**config.mk**
```make
export PLATFORM = ihp-sg13g2
export DESIGN_NAME = led_mux_pdm_array_flat
export DESIGN_NICKNAME = d
export VERILOG_FILES = /design/src/rtl/led_mux_pdm_array_pkg.sv /design/src/rtl/led_mux_pdm_array_if.sv /design/src/rtl/led_mux_pdm_array_pdm_acc.sv /design/src/rtl/led_mux_pdm_array.sv /design/src/flat_wrapper.sv
export SDC_FILE = /design/constraint.sdc
export NUM_CORES = 2
export LEC_CHECK = 0
export ABC_AREA = 1
export ABC_CLOCK_PERIOD_IN_PS = 2000
export BUFFER_PORTS_ARGS = -buffer_cell sg13g2_buf_2
export CORE_MARGIN = 18
export CORE_UTILIZATION = 40
export CTS_BUF_LIST = sg13g2_buf_8
export CTS_CLUSTER_SIZE = 4
export DETAILED_ROUTE_END_ITERATION = 7
export GPL_ROUTABILITY_DRIVEN = 0
export PLACE_DENSITY = 0.67
export REMOVE_ABC_BUFFERS = 1
export SLEW_MARGIN = 10
export SYNTH_ARGS = -nofsm -noshare
export SYNTH_HDL_FRONTEND = slang
export SYNTH_SLANG_ARGS = --single-unit
```
**constraint.sdc**
```tcl
create_clock -name clk -period 2 [get_ports clk]
set_input_delay 0.1 -clock clk [delete_from_list [all_inputs] [get_ports clk]]
set_output_delay 0.1 -clock clk [all_outputs]
set_load 0.02 [all_outputs]
```
**src/rtl/led_mux_pdm_array_pkg.sv**
```systemverilog
// Shared definitions for the multiplexed RGB LED array driver: colour indices,
// sequencer state encoding and the default column/anode wiring of the 11-LED badge.
package led_mux_pdm_array_pkg;

    localparam logic [1:0] COL_R = 2'd0;
    localparam logic [1:0] COL_G = 2'd1;
    localparam logic [1:0] COL_B = 2'd2;

    localparam int BADGE_NLED   = 11;
    localparam int BADGE_NCOLOR = 3;

    typedef enum logic {
        ST_ON    = 1'b0,
        ST_BLANK = 1'b1
    } led_state_t;

    // Field [(i*3+p)*2 +: 2] names the logical colour LED i shows while anode p is lit.
    function automatic logic [BADGE_NLED*BADGE_NCOLOR*2-1:0] badge_cmap_f();
        logic [BADGE_NLED*BADGE_NCOLOR*2-1:0] m;
        m = '0;
        for (int i = 0; i < BADGE_NLED; i++) begin
            case (i)
                1, 3, 5, 6: begin
                    m[(i*BADGE_NCOLOR+0)*2 +: 2] = COL_B;
                    m[(i*BADGE_NCOLOR+1)*2 +: 2] = COL_G;
                    m[(i*BADGE_NCOLOR+2)*2 +: 2] = COL_R;
                end
                7, 8: begin
                    m[(i*BADGE_NCOLOR+0)*2 +: 2] = COL_G;
                    m[(i*BADGE_NCOLOR+1)*2 +: 2] = COL_R;
                    m[(i*BADGE_NCOLOR+2)*2 +: 2] = COL_B;
                end
                default: begin
                    m[(i*BADGE_NCOLOR+0)*2 +: 2] = COL_R;
                    m[(i*BADGE_NCOLOR+1)*2 +: 2] = COL_G;
                    m[(i*BADGE_NCOLOR+2)*2 +: 2] = COL_B;
                end
            endcase
        end
        return m;
    endfunction

    localparam logic [BADGE_NLED*BADGE_NCOLOR*2-1:0] BADGE_CMAP = badge_cmap_f();

endpackage

```
**src/rtl/led_mux_pdm_array_if.sv**
```systemverilog
// Host-side level write / commit bus of the LED array driver.
interface led_mux_pdm_array_if #(
    parameter int NLED = 11,
    parameter int LW   = 16
);
    localparam int AW = (NLED > 1) ? $clog2(NLED) : 1;

    logic          wr_en;
    logic [AW-1:0] wr_led;
    logic [1:0]    wr_col;
    logic [LW-1:0] wr_data;
    logic          commit;
    logic          commit_pend;

    modport master (
        output wr_en, wr_led, wr_col, wr_data, commit,
        input  commit_pend
    );

    modport slave (
        input  wr_en, wr_led, wr_col, wr_data, commit,
        output commit_pend
    );
endinterface

```
**src/rtl/led_mux_pdm_array_pdm_acc.sv**
```systemverilog
// First-order PDM accumulator: the carry out of acc+level fires exactly level
// times per 2^LW enabled cycles; the accumulator holds while disabled.
module pdm_acc #(
    parameter int LW = 16
) (
    input  logic          clk,
    input  logic          rst,
    input  logic          en,
    input  logic [LW-1:0] level,
    output logic          carry
);
    logic [LW-1:0] acc_r;
    logic [LW:0]   sum_s;

    // Next accumulator value with its carry bit
    always_comb begin
        sum_s = {1'b0, acc_r} + {1'b0, level};
    end

    assign carry = en & sum_s[LW];

    // Accumulate only on enabled cycles
    always_ff @(posedge clk) begin
        if (rst) begin
            acc_r <= '0;
        end else if (en) begin
            acc_r <= sum_s[LW-1:0];
        end else begin
            acc_r <= acc_r;
        end
    end
endmodule

```
**src/rtl/led_mux_pdm_array.sv**
```systemverilog
// Multiplexed NLED x NCOLOR RGB LED array driver: anode sequencer with blanking gaps,
// double-buffered per-LED/per-colour levels and one PDM accumulator per pixel colour.
module led_mux_pdm_array
    import led_mux_pdm_array_pkg::*;
#(
    parameter int NLED   = 11,
    parameter int NCOLOR = 3,
    parameter int LW     = 16,
    parameter int DWELL  = 2048,
    parameter int BLANK  = 16,
    parameter logic [NLED*NCOLOR*2-1:0] CMAP = BADGE_CMAP
) (
    input  logic                    clk,
    input  logic                    rst,
    led_mux_pdm_array_if.slave      host,
    output logic                    frame_start,
    output logic [NLED-1:0]         ledc,
    output logic [NCOLOR-1:0]       leda
);
    localparam int TMAX = (DWELL > BLANK) ? DWELL : BLANK;
    localparam int TW   = $clog2(TMAX + 1);
    localparam logic [1:0]    LAST_PHASE = 2'(NCOLOR - 1);
    localparam logic [TW-1:0] DWELL_END  = TW'(DWELL - 1);
    localparam logic [TW-1:0] BLANK_END  = TW'((BLANK > 0) ? BLANK - 1 : 0);

    led_state_t     state_r;
    logic [1:0]     phase_r;
    logic [TW-1:0]  timer_r;
    logic [1:0]     next_phase_s;
    logic           boundary_s;
    logic           on_s;
    logic           wr_ok_s;
    logic           commit_pend_r;
    logic [NLED-1:0] lit_s;
    logic [LW-1:0]  shadow_r [NLED][NCOLOR];
    logic [LW-1:0]  active_r [NLED][NCOLOR];

    assign on_s             = (state_r == ST_ON);
    assign host.commit_pend = commit_pend_r;

    // Phase successor and the edge that enters phase-0 ON (frame boundary)
    always_comb begin
        next_phase_s = (phase_r == LAST_PHASE) ? 2'd0 : phase_r + 2'd1;
        if (phase_r != LAST_PHASE) begin
            boundary_s = 1'b0;
        end else if (BLANK > 0) begin
            boundary_s = (state_r == ST_BLANK) && (timer_r == BLANK_END);
        end else begin
            boundary_s = (state_r == ST_ON) && (timer_r == DWELL_END);
        end
    end

    // Out-of-range LED or colour 3 writes are dropped
    always_comb begin
        wr_ok_s = host.wr_en && (int'(host.wr_led) < NLED) && (int'(host.wr_col) < NCOLOR);
    end

    for (genvar gi = 0; gi < NLED; gi++) begin : g_led
        logic [1:0]        col_s;
        logic [NCOLOR-1:0] carry_s;

        // Logical colour this LED shows under the current anode
        always_comb begin
            case (phase_r)
                2'd0:    col_s = CMAP[(gi*NCOLOR+0)*2 +: 2];
                2'd1:    col_s = CMAP[(gi*NCOLOR+1)*2 +: 2];
                2'd2:    col_s = CMAP[(gi*NCOLOR+2)*2 +: 2];
                default: col_s = 2'd3;
            endcase
        end

        for (genvar gc = 0; gc < NCOLOR; gc++) begin : g_col
            pdm_acc #(.LW(LW)) u_acc (
                .clk   (clk),
                .rst   (rst),
                .en    (on_s && (col_s == 2'(gc))),
                .level (active_r[gi][gc]),
                .carry (carry_s[gc])
            );
        end

        assign lit_s[gi] = |carry_s;
    end

    // Anode sequencer with registered column/anode/frame outputs
    always_ff @(posedge clk) begin
        if (rst) begin
            state_r     <= ST_ON;
            phase_r     <= 2'd0;
            timer_r     <= '0;
            ledc        <= '0;
            leda        <= '0;
            frame_start <= 1'b0;
        end else begin
            frame_start <= on_s && (phase_r == 2'd0) && (timer_r == '0);
            case (state_r)
                ST_ON: begin
                    ledc <= lit_s;
                    leda <= {{(NCOLOR-1){1'b0}}, 1'b1} << phase_r;
                    if (timer_r == DWELL_END) begin
                        timer_r <= '0;
                        if (BLANK > 0) begin
                            state_r <= ST_BLANK;
                        end else begin
                            phase_r <= next_phase_s;
                        end
                    end else begin
                        timer_r <= timer_r + TW'(1);
                    end
                end
                ST_BLANK: begin
                    ledc <= '0;
                    leda <= '0;
                    if (timer_r == BLANK_END) begin
                        timer_r <= '0;
                        state_r <= ST_ON;
                        phase_r <= next_phase_s;
                    end else begin
                        timer_r <= timer_r + TW'(1);
                    end
                end
                default: begin
                    state_r <= ST_ON;
                    phase_r <= 2'd0;
                    timer_r <= '0;
                    ledc    <= '0;
                    leda    <= '0;
                end
            endcase
        end
    end

    // Level banks: shadow takes host writes, active is reloaded only at a frame boundary
    always_ff @(posedge clk) begin
        if (rst) begin
            for (int i = 0; i < NLED; i++) begin
                for (int c = 0; c < NCOLOR; c++) begin
                    shadow_r[i][c] <= '0;
                    active_r[i][c] <= '0;
                end
            end
            commit_pend_r <= 1'b0;
        end else begin
            if (wr_ok_s) begin
                shadow_r[host.wr_led][host.wr_col] <= host.wr_data;
            end
            if (boundary_s && commit_pend_r) begin
                active_r      <= shadow_r;
                commit_pend_r <= 1'b0;
            end else if (host.commit) begin
                commit_pend_r <= 1'b1;
            end else begin
                commit_pend_r <= commit_pend_r;
            end
        end
    end
endmodule

```
**src/flat_wrapper.sv**
```systemverilog
// flat-port wrapper written by rule: the top's interface ports become plain ports
module led_mux_pdm_array_flat import led_mux_pdm_array_pkg::*;
#(
    parameter int NLED   = 11,
    parameter int NCOLOR = 3,
    parameter int LW     = 16,
    parameter int DWELL  = 2048,
    parameter int BLANK  = 16,
    parameter logic [NLED*NCOLOR*2-1:0] CMAP = BADGE_CMAP
)
  (clk, rst, frame_start, ledc, leda, host_wr_en, host_wr_led, host_wr_col, host_wr_data, host_commit, host_commit_pend);
  led_mux_pdm_array_if #(.NLED(NLED), .LW(LW)) host_i ();
  input  logic clk;
  input  logic rst;
  output logic frame_start;
  output logic [NLED-1:0] ledc;
  output logic [NCOLOR-1:0] leda;
  input wire logic [$bits(host_i.wr_en)-1:0] host_wr_en;
  input wire logic [$bits(host_i.wr_led)-1:0] host_wr_led;
  input wire logic [$bits(host_i.wr_col)-1:0] host_wr_col;
  input wire logic [$bits(host_i.wr_data)-1:0] host_wr_data;
  input wire logic [$bits(host_i.commit)-1:0] host_commit;
  output wire logic [$bits(host_i.commit_pend)-1:0] host_commit_pend;
  assign host_i.wr_en = host_wr_en;
  assign host_i.wr_led = host_wr_led;
  assign host_i.wr_col = host_wr_col;
  assign host_i.wr_data = host_wr_data;
  assign host_i.commit = host_commit;
  assign host_commit_pend = host_i.commit_pend;
  led_mux_pdm_array #(.NLED(NLED), .NCOLOR(NCOLOR), .LW(LW), .DWELL(DWELL), .BLANK(BLANK), .CMAP(CMAP)) u_core (.clk(clk), .rst(rst), .host(host_i), .frame_start(frame_start), .ledc(ledc), .leda(leda));
endmodule
```
==> metrics.md <==
| Metric | Value |
|---|---|
| Clock Skews | ~0.015 ns |
| Share of cells above drive strength 1 | around an eighth |
| Placeable Area | 0.376 mm2 |
| Area delta synth->final | 21.5% |
| Antenna Nets Post-Route | 0 |
| Max FO, Critical Path | 3 |
| First-pass GRT wire length | 448 mm |
| Worst setup SP type | flop |
| Global Route Usage Sum | 8.49% |
| Worst slew pin tran | slightly below 0.8 ns |
| Nets | 12,700 |
| Crit Path Class | reg -> reg |
| Final worst path period share | between 90 and 100% |
| Clock sinks | between 1,500 and 2,000 |
| Post-Place Cells | ~12,000 |
| Status | complete, but fails checks |
| Grt total ovfl | 0 |
| Synth area leaders | dfrbpq_1 (53%), a21oi_1 (9.8%), o21ai_1 (9.1%) |
| CTS Buf Count | slightly below 500 |
| Crit path required time | 2.40 ns |
| Arr. time, crit path | 2.40 ns |
| Commonest non-fill, non-tap cell in the layout | tiehi |
| Most frequent CP cell | nand2_2 |
| Max transition margin | between 60% and 70% |
| Worst stage delay on the critical path | between 0.15 and 0.2 ns |
| Final Hold Viols | 0 |
| Post-synth top area share | ~53% |
| Netlist cell types | 34 |
| FMAX | about 0.50 GHz |
| Post-synthesis instance area | approximately 0.15 mm2 |
| # IOs | 42 |
| Clock latency on the worst-skew pair | around 0.53 ns |
| Setup_tns | 0 ns |
| Leading area contributor after synthesis | dfrbpq_1 |
| Synth Instances | 9,834 |
| Post-synthesis sequential area ratio | 52.5% |
| RSZ-0062 raised after global routing | yes |
| Final setup viols | 0 |
| Most frequent cells in the layout | tiehi (1,615), a21oi_1 (1,604), dfrbpq_1 (1,532), o21ai_1 (1,505), nand2_1 (1,235) |
| Slew Limit Fails | 0 |
| Input/output buffers | 41 |
| Die height | about 650 um |
| Initial antenna violation count | 2 |
| Wire per inst | between 20 and 25 um |
| Final WL | a little under 300 mm |
| Clk root buf | buf_8 |
| Slowest CP cell | dfrbpq_2 |
| Leak Pwr | about 13,000 nW |
| Cell area power density | approximately 410 mW/mm2 |
| Vias per inst | 5.53 |
| WL Metal3 | approximately 120 mm |
| Synth Area per Inst | ~15 um2 |
| Via count | around 70,000 |
| Pre-Repair DR Iteration Count | 5 |
| Worst path cell trace | xnor2_1 > o21ai_1 > nand2_1 > nand2_2 > nand2_2 > nand3_1 > nand3_1 > nand2_2 > nand2_2 > nand2_2 > nand2_2 > nand2b_1 > nand3_1 > buf_1 > nand2_2 > nand2b_1 > nand2b_2 > nand3_1 > nand2_2 > nand3_1 > nand2_1 > nor2_2 > nor2_2 |
| Vias in the first global route | 68,800 |
| Routed wl Metal4 | around 10 mm |
| Largest net degree at the start of global routing | 17 |
| Well Taps | 0 |
| Final HPWL DP | around 210 mm |
| Die Area | around 0.42 mm2 |
| Htree depth | 6 |
| Worst setup EP type | flop |
| Tmin final | ~2.0 ns |
| Peak supply drop | 20.8 mV |
| Effective utilization at floorplan | roughly two fifths |
| Ant diodes | 0 |
| Yosys Warn Count | 1 |
| Bufs on Longest Clock Path | 4 |
| Max cap viols | 0 |
| # DRC | 0 |
| Failing checks | max-fanout violations |
| Worst-path clk slew | 0.02 ns |
| Max-fanout violation count | 1 |
| CTS tree | built |
| Drt initial violations | 3,611 |
| Metal2 wire length | between 150 and 200 mm |
| Final std cells w/o fill | 12,700 |
| Tot Pwr | 75.1 mW |
| Synthesized flop and latch total | roughly 1,600 |
| Hold Path Class | in -> reg |
| Die Span X | about 650 um |
| FP Rows | approximately 160 |
## per-layer routing
layer / global-route usage, % / up-vias / part of all wire, %
Metal5: 0 / - / 0.014
Metal2: 20.8 / 31200 / 54
Metal3: 13.6 / 1494 / 43
Metal4: 0.277 / 4 / 3.5
Metal1: - / 37700 / -
## per-stage QoR
stage	area, um2	util [%]	setup slack, ns	hold slack (ns)
after floorplan	156000	-	-20.99	0.153
final	183000	48.8	0.00779	0.108
after CTS	180000	48.0	-0.0301	0.00104
after detailed placement	167000	44.4	-0.121	0.275
after global placement	167000	44.4	-0.115	0.271
after global routing	183000	48.8	-0.181	0.00944
## worst paths after layout
check	startpoint	to	slack, ns	depth (start not counted)
worst min register to register	u_core.shadow_r[56]	u_core.active_r[56]	0.28	2
worst min-delay path	host_wr_led[1]	u_core.shadow_r[346]	0.11	5
worst max register to register	u_core.active_r[145]	u_core.g_led[7].g_col[2].u_acc.acc_r[15]	0.008	23
worst max-delay path	u_core.active_r[145]	u_core.g_led[7].g_col[2].u_acc.acc_r[15]	0.008	23
## worst max-delay path: cells and delay by family (launching register included)
| family | cells | cell delay, ns |
|---|---|---|
| simple gates | 20 | 1.32 |
| flops | 1 | 0.18 |
| compound gates | 1 | 0.14 |
| xor+xnor | 1 | 0.10 |
| buf+inv | 1 | 0.10 |
## repair_timing
action | in CTS | in global routing
hold buffers | 24 | 0
pin swaps | 9 | 161
setup buffers | 55 | 276
gates resized for setup | 16 | 303
endpoints found under the hold margin | 99 | 0
endpoints found under the setup margin | 11 | 105
## cells by family after synthesis
logic type / count (synthesis) / share of synthesized area, %
compound gates: 3260 / 19.8
simple gates: 2743 / 14.9
buf+inv: 1677 / 7.58
flops: 1615 / 52.5
xor+xnor: 538 / 5.18
other cells: 1 / 0.00482
## cell usage after synthesis
master         count
buf_8             34
buf_4             12
or2_1            135
o21ai_1         1505
nand2_1         1410
nand3_1          211
inv_4              1
nor2b_1          122
and3_1            38
nand2_2          205
nand4_1            1
tiehi              1
nand3b_1           8
xor2_1           268
inv_1            898
nor2_1           331
or2_2              5
dfrbpq_1        1615
nor4_1             6
dlygate4sd2_1      1
a21oi_1         1623
nand2b_2          37
nor3_1            54
a22oi_1          125
nand2b_1         163
a21oi_2            1
inv_2              6
nor2_2             7
buf_16             4
xnor2_1          270
and2_1            10
buf_1            676
a21o_1             6
buf_2             45
## report_power, final
| part | internal, mW | switching [mW] | total [mW] |
|---|---|---|---|
| Combinational | 0.347 | 1.15 | 1.50 |
| Sequential | 43.9 | 0.0208 | 43.9 |
| Clock | 19.3 | 10.4 | 29.7 |
| Total | 63.5 | 11.6 | 75.1 |
## flip-flops by register name, summed over array words and instances, names as in the netlist, 2 cells and up
signal	count
u_core.timer_r	12
u_core.phase_r	2
u_core.g_led.g_col.u_acc.acc_r	528
u_core.ledc	11
u_core.leda	3
u_core.active_r	528
u_core.shadow_r	528
## area by class of cell
| cell class | count | area, um2 |
|---|---|---|
| fillers | 21600 | 192000 |
| clock inverters | 1 | 5.44 |
| multi-input cells | 6541 | 61000 |
| inverters | 905 | 4940 |
| clock buffers | 529 | 12500 |
| tie cells | 1615 | 11700 |
| flip-flops and latches | 1615 | 79300 |
| repair buffers | 1526 | 13800 |
Note: power is estimated with default switching activity, not from simulation.
